**src/rtl/fetch_ctrl_pkg.sv**
```systemverilog
// Pipeline-wide constants shared by the fetch stage: FSM state encoding,
// the next-PC source select, and the default reset PC.
package fetch_ctrl_pkg;

  localparam logic [31:0] RESET_PC_DEFAULT = 32'h0000_0000;

  typedef enum logic [1:0] {
    RUN    = 2'd0,
    HALTED = 2'd1,
    ISR    = 2'd2
  } fetch_state_t;

  typedef enum logic [1:0] {
    SEL_PRE  = 2'd0,
    SEL_NPC  = 2'd1,
    SEL_INT  = 2'd2,
    SEL_HOLD = 2'd3
  } pc_sel_t;

endpackage

```
**src/rtl/fetch_ctrl_sat_counter.sv**
```systemverilog
// Saturating up-counter; holds at all-ones instead of wrapping.
module sat_counter #(
  parameter int W = 16
) (
  input  logic         clk,
  input  logic         RST,
  input  logic         inc,
  output logic [W-1:0] count
);

  logic [W-1:0] count_reg;

  always_ff @(posedge clk) begin
    if (RST) begin
      count_reg <= '0;
    end else if (inc && (count_reg != {W{1'b1}})) begin
      count_reg <= count_reg + 1'b1;
    end
  end

  assign count = count_reg;

endmodule

```
**src/rtl/fetch_ctrl.sv**
```systemverilog
// Fetch PC sequencer: picks the next PC from predictor, EX correction,
// interrupt/ERET vector or hold; tracks RUN/HALTED/ISR and pending interrupts.
module fetch_ctrl
  import fetch_ctrl_pkg::*;
#(
  parameter logic [31:0] RESET_PC = RESET_PC_DEFAULT,
  parameter int          CNT_W    = 16
) (
  input  logic             clk,
  input  logic             RST,
  input  logic             stall,
  input  logic             halt,
  input  logic             interrupt,
  input  logic             eret,
  input  logic [31:0]      int_pc,
  input  logic [31:0]      pc_pre,
  input  logic             branch_old,
  input  logic             preright_old,
  input  logic [31:0]      pc_npc,
  output logic [31:0]      pc_now,
  output logic             flush,
  output logic             halted,
  output logic             in_isr,
  output logic [CNT_W-1:0] branch_cnt,
  output logic [CNT_W-1:0] mispred_cnt
);

  fetch_state_t state_reg, state_next;
  logic [31:0]  pc_reg, pc_next;
  logic         int_pend_reg, int_pend_next;
  pc_sel_t      pc_sel;

  logic mispredict, int_take, eret_take;
  logic branch_acc, mispred_acc;

  always_comb begin
    mispredict  = branch_old & ~preright_old;
    int_take    = (interrupt | int_pend_reg) && (state_reg != ISR);
    eret_take   = eret && (state_reg == ISR);
    // A halted pipeline has nothing in EX worth counting or redirecting on.
    branch_acc  = branch_old && (state_reg != HALTED);
    mispred_acc = branch_acc && ~preright_old;
  end

  always_comb begin
    state_next    = state_reg;
    pc_sel        = SEL_PRE;
    flush         = 1'b0;
    int_pend_next = int_pend_reg;

    if (int_take) begin
      pc_sel     = SEL_INT;
      state_next = ISR;
      flush      = 1'b1;
    end else if (eret_take) begin
      pc_sel     = SEL_INT;
      state_next = RUN;
      flush      = 1'b1;
    end else if (mispredict && (state_reg != HALTED)) begin
      // Any halt this cycle came from a younger, squashed instruction.
      pc_sel = SEL_NPC;
      flush  = 1'b1;
    end else if (halt && (state_reg != HALTED)) begin
      pc_sel     = SEL_HOLD;
      state_next = HALTED;
    end else if (stall || (state_reg == HALTED)) begin
      pc_sel = SEL_HOLD;
    end

    // An interrupt that is not taken can only be one arriving during ISR.
    if (int_take) begin
      int_pend_next = 1'b0;
    end else if (interrupt) begin
      int_pend_next = 1'b1;
    end
  end

  always_comb begin
    case (pc_sel)
      SEL_PRE: pc_next = pc_pre;
      SEL_NPC: pc_next = pc_npc;
      SEL_INT: pc_next = int_pc;
      default: pc_next = pc_reg;
    endcase
  end

  always_ff @(posedge clk) begin
    if (RST) begin
      state_reg    <= RUN;
      pc_reg       <= RESET_PC;
      int_pend_reg <= 1'b0;
    end else begin
      state_reg    <= state_next;
      pc_reg       <= pc_next;
      int_pend_reg <= int_pend_next;
    end
  end

  sat_counter #(.W(CNT_W)) u_branch_cnt (
    .clk   (clk),
    .RST   (RST),
    .inc   (branch_acc),
    .count (branch_cnt)
  );

  sat_counter #(.W(CNT_W)) u_mispred_cnt (
    .clk   (clk),
    .RST   (RST),
    .inc   (mispred_acc),
    .count (mispred_cnt)
  );

  assign pc_now = pc_reg;
  assign halted = (state_reg == HALTED);
  assign in_isr = (state_reg == ISR);

endmodule

```
**config.mk**
```make
export PLATFORM = asap7
export DESIGN_NAME = fetch_ctrl
export DESIGN_NICKNAME = d
export VERILOG_FILES = /design/src/rtl/fetch_ctrl_pkg.sv /design/src/rtl/fetch_ctrl_sat_counter.sv /design/src/rtl/fetch_ctrl.sv
export SDC_FILE = /design/constraint.sdc
export NUM_CORES = 1
export LEC_CHECK = 0
export BUFFER_PORTS_ARGS = -buffer_cell BUFx4_ASAP7_75t_R
export CAP_MARGIN = 20
export CELL_PAD_IN_SITES_DETAIL_PLACEMENT = 2
export CELL_PAD_IN_SITES_GLOBAL_PLACEMENT = 2
export CORE_ASPECT_RATIO = 0.6
export CORE_MARGIN = 1.5
export CORE_UTILIZATION = 30
export CORNER = TC
export DETAILED_ROUTE_END_ITERATION = 16
export GPL_TIMING_DRIVEN = 0
export PLACE_DENSITY = 0.77
export SLEW_MARGIN = 0
export SYNTH_ARGS = -nofsm -noshare
export SYNTH_HDL_FRONTEND = slang
export SYNTH_SLANG_ARGS = --single-unit
```
**constraint.sdc**
```tcl
# times in ps, capacitances in fF
create_clock -name clk -period 420 [get_ports clk]
set_clock_uncertainty 20 [all_clocks]
set_input_delay 42 -clock clk [delete_from_list [all_inputs] [get_ports clk]]
set_output_delay 42 -clock clk [all_outputs]
set_load 1 [all_outputs]
```
==> impl_metrics.env, run 1 <==
export IMPL_end_kind="primary output"
export IMPL_start_kind="flip-flop"
export IMPL_cts_buffer_depth=2
export IMPL_vias=4966
export IMPL_wl_m4_um=197
export IMPL_hold_path_end="state_reg[1]$_SDFFE_PP0P_"
export IMPL_reg2reg_slack_ps=84
export IMPL_antenna_left=0
export IMPL_syn_nets=540
export IMPL_relSlewSlack=0.788
export IMPL_seqCellArea_um2=19.6
export IMPL_numPortBuffers=170
export IMPL_start_util=0.308
export IMPL_final_max_slew_violation_count=0
export IMPL_arrival_ps=340
export IMPL_drt_initial_drc_count=130
export IMPL_routabilityCongestion=0.536
export IMPL_fp_dieH_um=13.5
export IMPL_leakagePower_nw=76.4
export IMPL_drc=0
export IMPL_routed_top_layer="M5"
export IMPL_syn_to_final_growth_pct=39.5
export IMPL_peakVddDrop_mv=2.05
export IMPL_setup_violations=0
export IMPL_r2r_start="state_reg[0]$_SDFFE_PP0P_"
export IMPL_wl_per_cell_um=2.53
export IMPL_multiInputGateArea_um2=29.6
export IMPL_fp_dieArea_um2=277
export IMPL_synth_cells=436
export IMPL_worstPathMaxFanout=10
export IMPL_final_nets=724
export IMPL_n_fill_cell=1162
export IMPL_whs_path_depth=3
export IMPL_clk_pin_slew_worst_paths_ps=23
export IMPL_io_pins=171
export IMPL_internal_power_w=0.000365
export IMPL_cts_setup_buffers=0
export IMPL_clkPwrFrac=0.306
export IMPL_placed_cell_area_um2=74.8
export IMPL_clock_latency_ps=64
export IMPL_grt_pass1_vias=5010
export IMPL_tns_ps=0
export IMPL_drive_gt1_frac=0.546
export IMPL_max_freq_mhz=2490
export IMPL_cts_sink_count=67
export IMPL_synth_area_leaders="DFFHQNx1 (35%), OA211x2 (16%), AO221x1 (8.7%)"
export IMPL_fin_crit_ps=402
export IMPL_m2Wirelength_um=737
export IMPL_synth_avg_cell_area_um2=0.127
export IMPL_viasPerCell=7.08
export IMPL_status="completed"
export IMPL_rsz0062_at_grt="false"
export IMPL_grt_max_degree=13
export IMPL_power_switching_w=0.000140
export IMPL_synth_area_leader_cell="DFFHQNx1"
export IMPL_cts_root_buf="BUFx4"
export IMPL_min_from="RST"
export IMPL_sw_frac_of_total=0.276
export IMPL_maxCapViolCount=0
export IMPL_fin_area_um2=77.0
export IMPL_fin_crit_sh=0.957
export IMPL_powerDensity_nw_per_um2=6560
export IMPL_largest_reg_flops=32
export IMPL_grt_usage=0.0767
export IMPL_r2r_cells=8
export IMPL_hold_violations=0
export IMPL_synth_top_cell_area_share=0.354
export IMPL_seq_power_share=0.428
export IMPL_yosysSeqAreaShare=0.354
export IMPL_syn_cell_area_um2=55.2
export IMPL_antenna_cells=0
export IMPL_grt_ovfl_total=0
export IMPL_firstDrtPassIters=4
export IMPL_row_count=38
export IMPL_cts_buffers=9
export IMPL_cts_tree="done"
export IMPL_pwr_share_comb=0.266
export IMPL_cp_required_ps=358
export IMPL_h_tree_depth=3
export IMPL_worstSetupPathType="flip-flop to primary output"
export IMPL_fp_dieW_um=20.5
export IMPL_drt_wl_total_mm=1.77
export IMPL_yosysWarnings=1
export IMPL_ys_seq_elements=67
export IMPL_yosysUniqueCellTypes=28
export IMPL_hold_class="input port to flip-flop"
export IMPL_grt_pass1_wl_mm=2.68
export IMPL_wl_m3_um=712
export IMPL_r2r_end="pc_now[6]$_SDFFE_PP0P_"
export IMPL_coreArea_um2=180
export IMPL_hpwl_mm=1.45
export IMPL_tightest_slew_ps=67.7
Yosys cell counts:
library cell,instances
AND2x2,13
AND2x4,2
AND3x1,10
AND4x1,1
AO211x2,2
AO21x1,8
AO221x1,33
AOI211x1,2
AOI21x1,4
BUFx2,28
BUFx3,4
BUFx6f,3
DFFHQNx1,67
INVx1,74
NAND2x1,36
NOR2x1,11
NOR3x1,5
OA211x2,75
OA21x2,6
OAI21x1,6
OR2x2,5
OR2x4,1
OR3x1,11
OR4x1,6
OR4x2,3
OR5x1,7
XNOR2x1,5
XNOR2x2,8
kinds of logic after synthesis:
logic type | Yosys count | share of synthesized area
AO/OA/AOI/OAI | 136 | 0.305
XOR/XNOR | 13 | 0.0391
buffers and inverters | 109 | 0.110
flip-flops | 67 | 0.354
AND/OR/NAND/NOR | 111 | 0.192
metrics by stage:
stage	total power (W)	instances	utilization	hold slack (ps)	worst slack, ps
floorplan	0.000297	436	-	36.8	102
global placement	0.000358	682	0.417	39.5	78.9
detailed placement	0.000359	682	0.417	41.5	74.0
CTS	0.000510	700	0.429	0.427	9.47
global route	0.000523	701	0.429	11.1	2.78
finish	0.000505	701	0.429	11.9	18.0
per-layer routing:
metal / vias up / global-route usage
M1: 1912 / -
M2: 2647 / 0.171
M3: 291 / 0.133
M4: 116 / 0.0438
M5: 0 / 0.0326
M6: 0 / 0
M7: - / 0
worst max path at each step:
| stage | to | slack, ps | startpoint | depth (start not counted) |
|---|---|---|---|---|
| after detailed placement | pc_now[6]$_SDFFE_PP0P_ | 74 | state_reg[0]$_SDFFE_PP0P_ | 8 |
| after floorplan | pc_now[10]$_SDFFE_PP0P_ | 102 | state_reg[0]$_SDFFE_PP0P_ | 8 |
| after global placement | pc_now[9]$_SDFFE_PP0P_ | 79 | state_reg[0]$_SDFFE_PP0P_ | 8 |
| after global routing | flush | 3 | state_reg[1]$_SDFFE_PP0P_ | 7 |
| after CTS | flush | 9 | state_reg[0]$_SDFFE_PP0P_ | 7 |
| final | flush | 18 | state_reg[1]$_SDFFE_PP0P_ | 7 |
cell usage in the layout, fill, tap and decap left out, types with 6 or more instances in the layout:
cell type  Yosys  final
NOR2x1        11     11
AND3x1        10     10
BUFx2         28     32
OA211x2       75     75
OR5x1          7      7
INVx1         74     73
OR3x1         11     11
AO221x1       33     33
OA21x2         6      6
OR4x1          6      6
OAI21x1        6      6
AND2x2        13     13
XNOR2x2        8      8
BUFx4          0    179
DFFHQNx1      67     66
AO21x1         8      8
NAND2x1       36     36
area by class of cell:
cell class	count	area share
Timing Repair Buffer	173	0.228
Multi-Input combinational cell	260	0.385
Buffer	35	0.0367
Sequential cell	67	0.254
Tap cell	76	0.0288
Clock buffer	12	0.0212
Inverter	74	0.0422
Clock inverter	4	0.00454
worst max-delay path, stage by stage, from the launching register on:
cell and delay (ps):
DFFHQNx2 76, INVx1 27, AND3x1 28, BUFx2 30, OA21x2 36, BUFx2 36, INVx1 13, BUFx4 27
timing repair:
item / in CTS / in global routing
endpoints found under the setup margin: 0 / 1
endpoints found under the hold margin: 2 / 1
hold buffers: 2 / 1
resized for setup: 0 / 2
power groups by stage:
stage,registers [W],logic [W],clock network [W]
2_1_floorplan,0.000223,0.0000740,0
3_3_place_gp,0.000224,0.000134,0
3_5_place_dp,0.000224,0.000135,0
4_1_cts,0.000216,0.000136,0.000158
5_1_grt,0.000217,0.000142,0.000163
6_report,0.000216,0.000134,0.000155
Note: power is estimated with default switching activity, not from simulation.
==> inputs of run 2 (changes only) <==
- PLACE_DENSITY: 0.77 -> 0.91
==> run 2 against run 1 <==
  * Clock power fell by 17%
  * Core utilization shrank 0.081 points
  * Global-route usage grew 0.37 points
  * Worst hold slack improved by 1.6 ps
  * Die area did not move
  * Sequential share of layout area barely moved
  * Non-clock buffer count is 3 higher
  * Largest cell class unchanged
  * Highest routed layer unchanged
==> impl_metrics.env, run 2 (synthesis results as in run 1) <==
export IMPL_status="completed"
export IMPL_placed_cell_area_um2=74.8
export IMPL_clk_pin_slew_worst_paths_ps=22
export IMPL_worst_hold_slack_ps=13.5
export IMPL_most_common_layout_cells="BUFx4 (179), OA211x2 (75), INVx1 (73)"
export IMPL_grt_pass1_wl_mm=2.77
export IMPL_start_kind="flip-flop"
export IMPL_firstDrtPassIters=4
export IMPL_routabilityCongestion=0.556
export IMPL_pwr_share_comb=0.283
export IMPL_numPortBuffers=170
export IMPL_cts_buffers=9
export IMPL_fp_dieW_um=20.5
export IMPL_grt_ovfl_total=0
export IMPL_vias=4963
export IMPL_n_fill_cell=1161
export IMPL_peakVddDrop_mv=1.53
export IMPL_max_freq_mhz=2510
export IMPL_internal_power_w=0.000350
export IMPL_finalPower_w=0.000482
export IMPL_hold_violations=0
export IMPL_fp_dieArea_um2=277
export IMPL_final_nets=727
export IMPL_coreArea_um2=180
export IMPL_fin_crit_ps=398
export IMPL_fin_area_um2=76.9
export IMPL_grt_usage=0.0804
export IMPL_relSlewSlack=0.780
export IMPL_grt_pass1_vias=5000
export IMPL_tightest_slew_ps=70.2
export IMPL_io_pins=171
export IMPL_cts_tree="done"
export IMPL_cts_sink_count=67
export IMPL_power_switching_w=0.000132
export IMPL_cts_buffer_depth=2
export IMPL_max_stage_delay_ps=73
export IMPL_crit_family="buffers and inverters"
export IMPL_rsz0062_at_grt="false"
export IMPL_largest_reg_flops=32
export IMPL_hpwl_mm=1.50
export IMPL_start_util=0.308
export IMPL_fin_util=0.428
export IMPL_row_count=38
export IMPL_cts_root_buf="BUFx4"
export IMPL_leakagePower_nw=76.1
export IMPL_grt_max_degree=11
export IMPL_drt_wl_total_mm=1.85
export IMPL_fin_crit_sh=0.948
export IMPL_cp_required_ps=358
export IMPL_setup_violations=0
export IMPL_clock_latency_ps=63
export IMPL_wl_per_cell_um=2.62
export IMPL_antenna_cells=0
export IMPL_arrival_ps=336
export IMPL_path_cells="INVx2 -> OA211x2 -> BUFx3 -> OA21x2 -> BUFx2 -> INVx1 -> BUFx4"
export IMPL_clkPwrFrac=0.268
export IMPL_drt_initial_drc_count=159
export IMPL_worstSetupPathType="flip-flop to primary output"
export IMPL_hold_class="input port to flip-flop"
export IMPL_maxCapViolCount=0
export IMPL_drive_gt1_frac=0.547
export IMPL_end_kind="primary output"
export IMPL_powerDensity_nw_per_um2=6270
export IMPL_final_max_slew_violation_count=0
export IMPL_crit_buf_inv=5
export IMPL_viasPerCell=7.06
export IMPL_fp_dieH_um=13.5
export IMPL_antenna_left=0
export IMPL_final_common_cell="BUFx4"
export IMPL_sw_frac_of_total=0.274
export IMPL_worstPathMaxFanout=10
export IMPL_seq_power_share=0.449
export IMPL_h_tree_depth=3
export IMPL_syn_to_final_growth_pct=39.2
export IMPL_tns_ps=0
export IMPL_critPathSlowestCell="DFFHQNx1"
export IMPL_drc=0
run 2: through the flow:
stage,setup WS (ps),cells
5_1_grt,0.702,703
3_3_place_gp,78.4,682
3_5_place_dp,73.9,682
6_report,21.9,703
2_1_floorplan,102,436
4_1_cts,6.16,699
run 2: timing repair:
action | 4_1_cts | 5_1_grt
endpoints found under the hold margin | 2 | 1
hold buffers | 2 | 1
setup buffers | 0 | 3
endpoints found under the setup margin | 0 | 1
resized for setup | 0 | 2
run 2: layer usage:
layer  track usage  vias up  routed length [µm]
M3           0.140      304                 748
M4          0.0492      100                 221
M6               0        0                   0
M1               -     1915                   -
M7               0        -                   0
M2           0.178     2644                 760
M5          0.0307        0                 113
run 2: worst min-delay path, delay by kind of cell:
family          cells  cell delay (ps)
buf+inv             2               36
compound gates      2               35
run 2: worst paths after layout:
path                                                     startpoint  depth (start not counted)  slack (ps)                             endpoint
worst max-delay path                      state_reg[0]$_SDFFE_PP0P_                          7          22                                flush
worst min-delay path                                           halt                          4          13            state_reg[1]$_SDFFE_PP0P_
worst max register to register            state_reg[0]$_SDFFE_PP0P_                          8          87               pc_now[4]$_SDFFE_PP0P_
worst min register to register  u_branch_cnt.count[15]$_SDFFE_PP0P_                          1          41  u_branch_cnt.count[15]$_SDFFE_PP0P_
run 2: layout make-up:
type                    instances  area (µm²)  share of cell area
plain buffers                  35        2.83              0.0368
clock buffers                  14        1.50              0.0195
well taps                      76        2.22              0.0288
multi-input cells             260        29.6               0.385
inverters                      74        3.25              0.0423
flip-flops and latches         67        19.6               0.254
repair buffers                176        17.8               0.232
clock inverters                 1      0.0729            0.000948
run 2: power by group through the flow:
stage               Combinational [W]  Sequential, W  Clock, W
global route                 0.000145       0.000217  0.000137
finish                       0.000137       0.000216  0.000129
floorplan                   0.0000740       0.000223         0
CTS                          0.000137       0.000217  0.000132
detailed placement           0.000136       0.000224         0
global placement             0.000134       0.000224         0
